$ cat config.mk
export PLATFORM = asap7
export DESIGN_NAME = muldiv_sequencer_flat
export DESIGN_NICKNAME = d
export VERILOG_FILES = /design/src/rtl/muldiv_sequencer_if.sv /design/src/rtl/muldiv_sequencer.sv /design/src/flat_wrapper.sv
export SDC_FILE = /design/constraint.sdc
export NUM_CORES = 1
export LEC_CHECK = 0
export ABC_CLOCK_PERIOD_IN_PS = 260
export BUFFER_PORTS_ARGS = -buffer_cell BUFx2_ASAP7_75t_R
export CORE_AREA = 1 1 5.1 5.3
export CORNER = TC
export DETAILED_ROUTE_END_ITERATION = 6
export DIE_AREA = 0 0 6.1 6.3
export GPL_TIMING_DRIVEN = 0
export PLACE_DENSITY_LB_ADDON = 0.05
export SYNTH_ARGS = -nofsm -noshare
export SYNTH_HDL_FRONTEND = slang
export SYNTH_SLANG_ARGS = --single-unit
$ cat constraint.sdc
# times in ps, capacitances in fF
create_clock -name clock -period 260 [get_ports clock]
set_input_delay 13 -clock clock [delete_from_list [all_inputs] [get_ports clock]]
set_output_delay 13 -clock clock [all_outputs]
set_load 3 [all_outputs]
$ cat src/rtl/muldiv_sequencer_if.sv
// muldiv_sequencer_if: ID-stage decode inputs and multiply/divide sequencing outputs.
interface muldiv_sequencer_if;
    logic       id_stall;
    logic [5:0] id_opcode;
    logic [5:0] id_funct;
    logic       id_md_start;
    logic [1:0] id_md_op;
    logic       id_md_stall;
    logic       md_busy;
    logic       md_done;

    modport master (
        output id_stall, id_opcode, id_funct,
        input  id_md_start, id_md_op, id_md_stall, md_busy, md_done
    );

    modport slave (
        input  id_stall, id_opcode, id_funct,
        output id_md_start, id_md_op, id_md_stall, md_busy, md_done
    );
endinterface

$ cat src/rtl/muldiv_sequencer.sv
// muldiv_sequencer: sequences multi-cycle MULT/MULTU/DIV/DIVU, drives the HI/LO write
// strobe and stalls ID while HI/LO or a further mul/div would collide with a busy unit.
module muldiv_sequencer #(
    parameter int MUL_CYCLES = 4,
    parameter int DIV_CYCLES = 32,
    parameter int CNT_W      = 6
) (
    input logic              clock,
    input logic              reset,
    muldiv_sequencer_if.slave bus
);
    typedef enum logic {IDLE, BUSY} state_t;

    state_t           state, state_nx;
    logic [CNT_W-1:0] cnt, cnt_nx;
    logic [1:0]       op, op_nx;
    logic             is_md, is_hilo, start, busy;

    always_ff @(posedge clock or negedge reset) begin
        if (!reset) begin
            state <= IDLE;
            cnt   <= '0;
            op    <= 2'b00;
        end else begin
            state <= state_nx;
            cnt   <= cnt_nx;
            op    <= op_nx;
        end
    end

    always_comb begin
        is_md    = bus.id_opcode == 6'b000000 && bus.id_funct[5:2] == 4'b0110;
        is_hilo  = bus.id_opcode == 6'b000000 && bus.id_funct[5:2] == 4'b0100;
        busy     = state == BUSY;
        start    = !busy && is_md && !bus.id_stall;
        state_nx = state;
        cnt_nx   = cnt;
        op_nx    = op;
        if (start) begin
            state_nx = BUSY;
            op_nx    = bus.id_funct[1:0];
            cnt_nx   = bus.id_funct[1] ? CNT_W'(DIV_CYCLES - 1) : CNT_W'(MUL_CYCLES - 1);
        end else if (busy) begin
            // cnt holds at zero on the final cycle so it never wraps
            state_nx = cnt == '0 ? IDLE : BUSY;
            cnt_nx   = cnt == '0 ? cnt : cnt - CNT_W'(1);
        end
    end

    always_comb begin
        bus.id_md_start = start;
        bus.id_md_op    = op;
        bus.md_busy     = busy;
        bus.md_done     = busy && cnt == '0;
        bus.id_md_stall = busy && (is_md || is_hilo);
    end
endmodule

$ cat src/flat_wrapper.sv
// flat-port wrapper written by rule: the top's interface ports become plain ports
module muldiv_sequencer_flat 
#(
    parameter int MUL_CYCLES = 4,
    parameter int DIV_CYCLES = 32,
    parameter int CNT_W      = 6
)
  (clock, reset, bus_id_stall, bus_id_opcode, bus_id_funct, bus_id_md_start, bus_id_md_op, bus_id_md_stall, bus_md_busy, bus_md_done);
  muldiv_sequencer_if bus_i ();
  input logic clock;
  input logic reset;
  input wire logic [$bits(bus_i.id_stall)-1:0] bus_id_stall;
  input wire logic [$bits(bus_i.id_opcode)-1:0] bus_id_opcode;
  input wire logic [$bits(bus_i.id_funct)-1:0] bus_id_funct;
  output wire logic [$bits(bus_i.id_md_start)-1:0] bus_id_md_start;
  output wire logic [$bits(bus_i.id_md_op)-1:0] bus_id_md_op;
  output wire logic [$bits(bus_i.id_md_stall)-1:0] bus_id_md_stall;
  output wire logic [$bits(bus_i.md_busy)-1:0] bus_md_busy;
  output wire logic [$bits(bus_i.md_done)-1:0] bus_md_done;
  assign bus_i.id_stall = bus_id_stall;
  assign bus_i.id_opcode = bus_id_opcode;
  assign bus_i.id_funct = bus_id_funct;
  assign bus_id_md_start = bus_i.id_md_start;
  assign bus_id_md_op = bus_i.id_md_op;
  assign bus_id_md_stall = bus_i.id_md_stall;
  assign bus_md_busy = bus_i.md_busy;
  assign bus_md_done = bus_i.md_done;
  muldiv_sequencer #(.MUL_CYCLES(MUL_CYCLES), .DIV_CYCLES(DIV_CYCLES), .CNT_W(CNT_W)) u_core (.clock(clock), .reset(reset), .bus(bus_i));
endmodule
==> results of run 1 <==
cells in the mapped netlist:
master	count
AND2x2	2
AND3x1	2
AND4x1	2
AND5x1	1
AO21x1	3
AO21x2	1
DFFASRHQNx1	9
INVx1	7
INVx2	1
NAND2x1	3
NOR2x1	3
NOR2x2	1
OA211x2	1
OA21x2	6
OAI21x1	2
OR2x2	2
OR3x1	2
OR3x2	2
OR4x1	1
OR5x1	1
OR5x2	1
TIEHIx1	1
state kept, by name (all words and copies together) (netlist names):
register / flops
u_core.cnt: 6
u_core.bus.id_md_op: 2
u_core.bus.md_busy: 1
worst paths after layout:
path	slack, ps	endpoint	startpoint
setup reg to reg	44	u_core.cnt[1]	u_core.cnt[0]
hold / removal	14	u_core.bus.id_md_op[0]	bus_id_funct[0]
setup / recovery	20	bus_md_done	u_core.cnt[0]
hold reg to reg	72	u_core.bus.id_md_op[1]	u_core.bus.id_md_op[1]
min in group asynchronous	15	u_core.bus.id_md_op[0]	reset
max in group asynchronous	228	u_core.cnt[1]	reset
power groups by stage:
| stage | Sequential, W | Clock (W) | Combinational [W] |
|---|---|---|---|
| after floorplan | 0.0000257 | 0 | 0.00000709 |
| after global placement | 0.0000258 | 0 | 0.0000120 |
| after detailed placement | 0.0000258 | 0 | 0.0000121 |
| after CTS | 0.0000252 | 0.0000433 | 0.0000129 |
| after global routing | 0.0000252 | 0.0000452 | 0.0000136 |
| final | 0.0000252 | 0.0000432 | 0.0000129 |
critical path, stage by stage, from the launching register on:
cell	delay (ps)
DFFASRHQNx1	80
AND5x1	56
AND3x1	28
BUFx2	23
cell type report:
cell class	count	area, µm²	share of cell area (%)
clock buffers	4	0.4228	3.914
inverters	8	0.3645	3.374
multi-input cells	36	3.572	33.06
flip-flops and latches	9	3.412	31.58
well taps	30	0.8748	8.097
tie cells	9	0.3937	3.644
repair buffers	24	1.764	16.33
layout by cell type (no fill, tap or decap), types with 3 or more instances in the layout:
cell type	Yosys	layout
AO21x1	3	3
DFFASRHQNx1	9	9
NAND2x1	3	3
BUFx2	0	26
NOR2x1	3	3
INVx1	7	7
TIEHIx1	1	9
OA21x2	6	6
logic make-up after synthesis:
family,Yosys count,share of synthesized area (%)
AND/OR/NAND/NOR,23,30.37
AO/OA/AOI/OAI,13,17.95
flip-flops,9,46.15
buffers and inverters,8,4.931
other,1,0.5917
repair_timing:
| item | in CTS | in global routing |
|---|---|---|
| endpoints found under the hold margin | 9 | 0 |
| hold buffers | 3 | 0 |
| setup endpoints to repair | 0 | 1 |
| setup buffers | 0 | 1 |
metal layers:
layer  global-route usage (%)  wire, µm  vias up
M1                          -         -      250
M2                      10.71        49      345
M3                      9.194        70       34
M4                      3.899        18       13
M5                      2.829         8        0
M6                          0         0        0
M7                          0         0        -
metrics by stage:
step           util, %    power, W  std cells
6_report         65.87  0.00008123        120
5_1_grt          65.87  0.00008405        120
4_1_cts          65.33  0.00008132        119
3_5_place_dp     61.42  0.00003793        112
3_3_place_gp     61.42  0.00003781        112
2_1_floorplan        -  0.00003274         62
==> results.tsv, run 1 <==
stage	metric	value	unit
timing	timing.final.crit_share	92.33	%
worst_setup_path	required	247	ps
timing	final-hold-violation-count	0	
finish	n_antenna_cell	0	
finish	areaGrowthSynthToFinish	46.16	%
cts	cts.sinks	9	
timing	clock_skew	2.422	ps
placed_design	place.gp.congestion	0.4965	
placed_design	port_buffers	20	
drt	avgRoutedWirePerCell	1.225	µm
floorplan	pin_count	21	
timing	relSlewSlack	81.41	%
power_and_ir_drop	p_per_area	7519	mW/mm²
global_route	grt_max_degree	10	
worst_setup_path	path_max_fanout	6	
worst_setup_path	worstRegToRegCells	4	
cts	clk_pin_slew	20	ps
yosys	synthTopCellsByArea	DFFASRHQNx1 46%, OA21x2 8.3%, INVx1 4.1%, AO21x1 3.6%, NAND2x1 3.6%	
yosys	synth_top_area_share	46.15	%
finish	nFillCells	100	
drt	vias_per_cell	5.350	
outcome	status	complete, no violations	
yosys	yosysWarnings	1	
worst_setup_path	worstSetupEndpointType	output pin	
timing	fmaxAchievable	4.166	GHz
power_and_ir_drop	p_leak	9.017	nW
power_and_ir_drop	peakVddDrop	2.552	mV
timing	finalCriticalPeriod	240.1	ps
floorplan	die_x	6.100	µm
floorplan	die_h	6.300	µm
timing	slew_violations	0	
finish	drive_gt1_share	50.00	%
cts	clockBufferDepth	2	
floorplan	core_area	16.40	µm²
cts	insertion_delay	39	ps
drt	drc	0	
power_and_ir_drop	p_sw	0.00002248	W
cts	cts_buffers	3	
yosys	netlist_area	7.392	µm²
timing	fin_ws	19.95	ps
placed_design	pre_cts_ws	43.83	ps
power_and_ir_drop	power.internal	0.00005875	W
power_and_ir_drop	p_seq_share	31.0	%
min_path	hold_depth	3	
drt	final_antenna_net_count	0	
finish	nets	106	
run	drv_cap	0	
power_and_ir_drop	p_clk_share	53.2	%
timing	worst_hold_slack	14.37	ps
min_path	hold_class	primary input to register	
power_and_ir_drop	p_sw_share	27.67	%
drt	num_vias	642	
floorplan	rows	15	
drt	drt_iter0_drc	16	
cts	cts_tree	done	
drt	first_pass_iters	3	
global_route	grt_first_pass_wirelength	253	µm
timing	worstMarginPinSlew	59.49	ps
worst_setup_path	cp.arrival	227	ps
placed_design	place_hpwl	117.1	µm
cts	cts_root_buf	BUFx2	
placed_design	placed_cell_area	10.07	µm²
global_route	gr-total-overflow	0	
floorplan	start_util	45.07	%
cts	h-tree-depth	1	
timing	rsz0062_at_grt	false	
yosys	synth_area_per_cell	0.1369	µm²
finish	final_area	10.80	µm²
yosys	yosysTopAreaCell	DFFASRHQNx1	
cts	ctsResizeCount	0	
worst_setup_path	critPathKind	register to output pin	
power_and_ir_drop	pwr-share-comb	15.9	%
global_route	grt_pass1_vias	638	
global_route	track_usage	5.324	%
yosys	ys_seq_area_share	46.15	%
worst_setup_path	critPathLaunchType	register	
timing	setup_tns	0	ps
floorplan	die_area	38.43	µm²
yosys	ys_ff_latch	9	
yosys	ys_types	22	
drt	drt_wl_total	147	µm
timing	setup_viol	0	
yosys	synthCells	54	
Power figures use the tool's default switching activity.
==> inputs of run 2 (changes only) <==
--- a/config.mk
+++ b/config.mk
@@ -5,12 +5,13 @@
 export SDC_FILE = /design/constraint.sdc
 export NUM_CORES = 1
 export LEC_CHECK = 0
-export ABC_CLOCK_PERIOD_IN_PS = 260
+export ABC_CLOCK_PERIOD_IN_PS = 255
 export BUFFER_PORTS_ARGS = -buffer_cell BUFx2_ASAP7_75t_R
-export CORE_AREA = 1 1 5.1 5.3
+export CELL_PAD_IN_SITES_DETAIL_PLACEMENT = 1
+export CELL_PAD_IN_SITES_GLOBAL_PLACEMENT = 1
+export CORE_UTILIZATION = 37
 export CORNER = TC
 export DETAILED_ROUTE_END_ITERATION = 6
-export DIE_AREA = 0 0 6.1 6.3
 export GPL_TIMING_DRIVEN = 0
 export PLACE_DENSITY_LB_ADDON = 0.05
 export SYNTH_ARGS = -nofsm -noshare
==> constraint.sdc (replaced) <==
# times in ps, capacitances in fF
create_clock -name clock -period 255 [get_ports clock]
set_input_delay 12.75 -clock clock [delete_from_list [all_inputs] [get_ports clock]]
set_output_delay 12.75 -clock clock [all_outputs]
set_load 3 [all_outputs]
==> results.tsv, run 2 (same netlist as run 1, synthesis figures left out) <==
stage	metric	value	unit
drt	m2Wirelength	64	µm
worst_setup_path	cp.arrival	229	ps
timing	setup_tns	0	ps
finish	final_common_cell	BUFx2	
power_and_ir_drop	finalPower	0.00006961	W
finish	nFillCells	160	
global_route	grt_max_degree	10	
timing	finalCriticalPeriod	241.6	ps
finish	n_antenna_cell	0	
floorplan	start_util	38.64	%
worst_setup_path	required	242	ps
finish	mostFrequentLayoutCells	27 x BUFx2, 9 x DFFASRHQNx1, 9 x TIEHIx1, 7 x INVx1, 6 x OA21x2	
worst_setup_path	worstSetupEndpointType	output pin	
drt	first_pass_iters	2	
floorplan	rows	16	
timing	rsz0062_at_grt	false	
placed_design	pre_cts_ws	36.55	ps
power_and_ir_drop	pwr-share-comb	19.1	%
cts	cts_root_buf	BUFx2	
drt	final_antenna_net_count	0	
timing	fmaxAchievable	4.140	GHz
global_route	gr-total-overflow	0	
cts	clk_pin_slew	18	ps
cts	h-tree-depth	1	
drt	vias_per_cell	5.025	
finish	multiInputGateArea	3.572	µm²
floorplan	die_area	41.85	µm²
outcome	status	complete, no violations	
drt	drt_wl_total	163	µm
drt	drc	0	
worst_setup_path	regToRegStartpoint	u_core.cnt[0]	
worst_setup_path	critPathLaunchType	register	
drt	num_vias	613	
power_and_ir_drop	p_per_area	6487	mW/mm²
worst_setup_path	critPathKind	register to output pin	
power_and_ir_drop	power.internal	0.00004741	W
floorplan	core_area	19.13	µm²
power_and_ir_drop	p_clk_share	44.1	%
timing	clock_skew	2.189	ps
power_and_ir_drop	p_leak	8.778	nW
floorplan	die_x	6.469	µm
worst_setup_path	path_max_fanout	9	
finish	nets	106	
timing	setup_viol	0	
power_and_ir_drop	p_seq_share	36.9	%
finish	drive_gt1_share	50.00	%
timing	relSlewSlack	81.53	%
placed_design	place.gp.congestion	0.5138	
timing	fin_ws	13.44	ps
drt	drt_iter0_drc	19	
min_path	hold_class	primary input to asynchronous set/reset pin	
floorplan	die_h	6.469	µm
timing	final-hold-violation-count	0	
timing	timing.final.crit_share	94.73	%
floorplan	pin_count	21	
finish	ff_latch_area	3.412	µm²
drt	avgRoutedWirePerCell	1.336	µm
cts	cts_tree	done	
worst_setup_path	rrSetupSlack	37	ps
timing	worstMarginPinSlew	59.11	ps
finish	areaGrowthSynthToFinish	45.17	%
cts	clockBufferDepth	2	
power_and_ir_drop	peakVddDrop	2.047	mV
placed_design	place_hpwl	132.4	µm
worst_setup_path	worstRegToRegCells	4	
finish	top_register	u_core.cnt	
cts	cts.sinks	9	
cts	cts_buffers	3	
timing	slew_violations	0	
global_route	grt_pass1_vias	669	
finish	final_area	10.73	µm²
cts	insertion_delay	39	ps
finish	largest_reg_flops	6	
drt	route.m3.wl	74	µm
power_and_ir_drop	p_sw_share	31.87	%
power_and_ir_drop	p_sw	0.00002219	W
worst_setup_path	reg2reg_to	u_core.cnt[1]	
placed_design	port_buffers	20	
placed_design	placed_cell_area	10.13	µm²
cts	ctsResizeCount	0	
run	drv_cap	0	
global_route	track_usage	5.200	%
global_route	grt_first_pass_wirelength	271	µm
drt	m4_wirelength	13	µm
==> run 2: changes by cell type in the layout (fill, tap and decap cells not counted) <==
| cell | previous run | this run |
|---|---|---|
| BUFx10 | 1 | 0 |
| BUFx2 | 26 | 27 |
==> run 2: final cells by class <==
class	instances	share of cell area, %
clock buffer	4	2.717
inverter	8	3.397
multi-input combinational	36	33.29
sequential	9	31.79
tap	32	8.696
tie	9	3.668
timing repair buffer	24	16.44
==> run 2: what timing repair did <==
item                                    in CTS  in global routing
hold buffers                                 2                  1
endpoints found under the setup margin       1                  0
hold endpoints to repair                     9                  9
setup buffers                                1                  0
==> run 2: worst max-delay path by stage <==
stage | start | to | slack, ps | depth (start not counted)
2_1_floorplan | u_core.bus.md_busy | u_core.cnt[2] | 41 | 4
3_3_place_gp | u_core.bus.md_busy | u_core.bus.id_md_op[1] | 38 | 4
3_5_place_dp | u_core.bus.md_busy | u_core.bus.id_md_op[1] | 37 | 4
4_1_cts | u_core.bus.md_busy | bus_id_md_start | 13 | 4
5_1_grt | u_core.bus.md_busy | bus_id_md_start | 5 | 4
6_report | u_core.bus.md_busy | bus_id_md_start | 13 | 4
==> run 2: metrics by stage <==
step                instances  hold WS (ps)  utilization (%)
finish                    122         15.04            56.10
global route              122         13.52            56.10
CTS                       121        0.3934            55.72
detailed placement        114         14.83            52.97
global placement          114         14.33            52.97
floorplan                  62        -8.413                -
==> run 2: power groups by stage <==
| stage | Clock [W] | Sequential (W) | Combinational [W] |
|---|---|---|---|
| final | 0.0000307 | 0.0000257 | 0.0000133 |
| after CTS | 0.0000307 | 0.0000257 | 0.0000131 |
| after floorplan | 0 | 0.0000262 | 0.00000723 |
| after global routing | 0.0000326 | 0.0000257 | 0.0000139 |
| after global placement | 0 | 0.0000263 | 0.0000123 |
| after detailed placement | 0 | 0.0000263 | 0.0000125 |
==> run 2: critical path: stages, from the launching register on <==
cell	delay (ps)
DFFASRHQNx1	64
INVx2	24
OR3x2	47
NOR2x2	24
BUFx2	30
==> run 2: layer usage <==
layer	vias up	track usage, %	part of all wire (%)
M4	16	2.500	8.0
M6	0	0	0
M2	314	10.67	39
M5	0	2.869	6.1
M7	-	0	0
M1	250	-	-
M3	33	9.724	45
==> inputs of run 3 (changes only) <==
--- a/config.mk
+++ b/config.mk
@@ -13,7 +13,7 @@
 export CORNER = TC
 export DETAILED_ROUTE_END_ITERATION = 6
 export GPL_TIMING_DRIVEN = 0
-export PLACE_DENSITY_LB_ADDON = 0.05
+export PLACE_DENSITY_LB_ADDON = 0.3
 export SYNTH_ARGS = -nofsm -noshare
 export SYNTH_HDL_FRONTEND = slang
 export SYNTH_SLANG_ARGS = --single-unit
==> results.tsv, run 3 (same netlist as run 1, synthesis figures left out) <==
stage	metric	value	unit
finish	top_register	u_core.cnt	
timing	setup_viol	0	
timing	relSlewSlack	81.40	%
cts	clk_pin_slew	17	ps
timing	fin_ws	11.81	ps
worst_setup_path	path_max_fanout	9	
floorplan	die_area	41.85	µm²
cts	cts.sinks	9	
floorplan	rows	16	
outcome	status	complete, no violations	
worst_setup_path	critPathKind	register to output pin	
power_and_ir_drop	p_leak	8.778	nW
finish	mostFrequentLayoutCells	27 x BUFx2, 9 x DFFASRHQNx1, 9 x TIEHIx1, 7 x INVx1, 6 x OA21x2	
finish	n_antenna_cell	0	
worst_setup_path	cp-startpoint	u_core.bus.md_busy	
placed_design	port_buffers	20	
drt	avgRoutedWirePerCell	1.369	µm
finish	nFillCells	160	
cts	insertion_delay	38	ps
worst_setup_path	worstSetupEndpointType	output pin	
worst_setup_path	critPathLaunchType	register	
global_route	grt_pass1_vias	648	
timing	finalCriticalPeriod	243.2	ps
floorplan	core_area	19.13	µm²
cts	cts_buffers	3	
power_and_ir_drop	peakVddDrop	1.603	mV
run	drv_cap	0	
worst_setup_path	cp.arrival	230	ps
finish	largest_reg_flops	6	
drt	drt_wl_total	167	µm
finish	instances_no_fill	122	
global_route	grt_max_degree	10	
cts	h-tree-depth	1	
min_path	hold_class	primary input to asynchronous set/reset pin	
floorplan	start_util	38.64	%
finish	ff_latch_area	3.412	µm²
drt	drt_iter0_drc	0	
drt	num_vias	665	
drt	final_antenna_net_count	0	
worst_setup_path	required	242	ps
finish	areaGrowthSynthToFinish	45.17	%
worst_setup_path	crit_chain	INVx2 -> OR3x2 -> NOR2x2 -> BUFx2	
drt	first_pass_iters	1	
finish	drive_gt1_share	50.00	%
timing	fmaxAchievable	4.112	GHz
global_route	track_usage	5.151	%
cts	cts_root_buf	BUFx2	
drt	vias_per_cell	5.451	
power_and_ir_drop	p_per_area	6434	mW/mm²
finish	multiInputGateArea	3.572	µm²
floorplan	die_h	6.469	µm
cts	ctsResizeCount	0	
placed_design	place.gp.congestion	0.4817	
floorplan	pin_count	21	
worst_setup_path	regToRegStartpoint	u_core.cnt[1]	
timing	rsz0062_at_grt	false	
finish	final_common_cell	BUFx2	
finish	nets	106	
timing	setup_tns	0	ps
worst_setup_path	slowest_delay	65	ps
global_route	gr-total-overflow	0	
global_route	grt_first_pass_wirelength	266	µm
drt	drc	0	
cts	clockBufferDepth	2	
placed_design	place_inst	114	
timing	worst_hold_slack	15.96	ps
placed_design	place_hpwl	135.8	µm
timing	clock_skew	1.996	ps
timing	final-hold-violation-count	0	
cts	cts_tree	done	
timing	timing.final.crit_share	95.37	%
placed_design	pre_cts_ws	37.95	ps
worst_setup_path	cp_slowest_cell	DFFASRHQNx1	
timing	worstMarginPinSlew	59.52	ps
timing	slew_violations	0	
floorplan	die_x	6.469	µm
run 3: repair_timing:
action	CTS	global route
hold endpoints to repair	9	0
setup buffers	1	0
endpoints found under the setup margin	1	0
hold buffers	3	0
run 3: stage by stage:
step / total power, W / area (µm²) / util (%)
final: 0.00006905 / 10.73 / 56.10
after global routing: 0.00007210 / 10.73 / 56.10
after floorplan: 0.00003339 / 7.742 / -
after CTS: 0.00006990 / 10.73 / 56.10
after global placement: 0.00003863 / 10.13 / 52.97
after detailed placement: 0.00003888 / 10.13 / 52.97
run 3: metal layers:
| metal | GRT usage, % | wire [µm] | up-vias |
|---|---|---|---|
| M5 | 3.586 | 12 | 0 |
| M2 | 8.867 | 59 | 349 |
| M7 | 0 | 0 | - |
| M6 | 0 | 0 | 0 |
| M4 | 1.800 | 9 | 24 |
| M3 | 11.03 | 85 | 41 |
| M1 | - | - | 251 |
run 3: final cells by class:
cell class / count / area share [%]
Tie cell: 9 / 3.668
Clock buffer: 4 / 2.717
Multi-Input combinational cell: 36 / 33.29
Inverter: 8 / 3.397
Sequential cell: 9 / 31.79
Tap cell: 32 / 8.696
Timing Repair Buffer: 24 / 16.44
run 3: worst paths after layout:
path,end,slack (ps),cells past startpoint
worst max-delay path,bus_id_md_start,12,4
worst min-delay path,u_core.cnt[5],16,4
worst max register to register,u_core.cnt[1],37,4
worst min register to register,u_core.bus.id_md_op[1],72,2
max in group asynchronous,u_core.bus.id_md_op[1],224,4
min in group clock,u_core.bus.id_md_op[0],16,3
run 3: critical path, delay by kind of cell, from the launching register on:
family,cells,cell delay (ps)
DFF,1,65
and+or+nand+nor,2,71
buffers and inverters,2,54
run 3: power breakdown:
| group | internal [W] | switching, W | total, W |
|---|---|---|---|
| clock network | 0.0000158 | 0.0000142 | 0.0000300 |
| registers | 0.0000246 | 0.00000105 | 0.0000257 |
| logic | 0.00000696 | 0.00000636 | 0.0000133 |
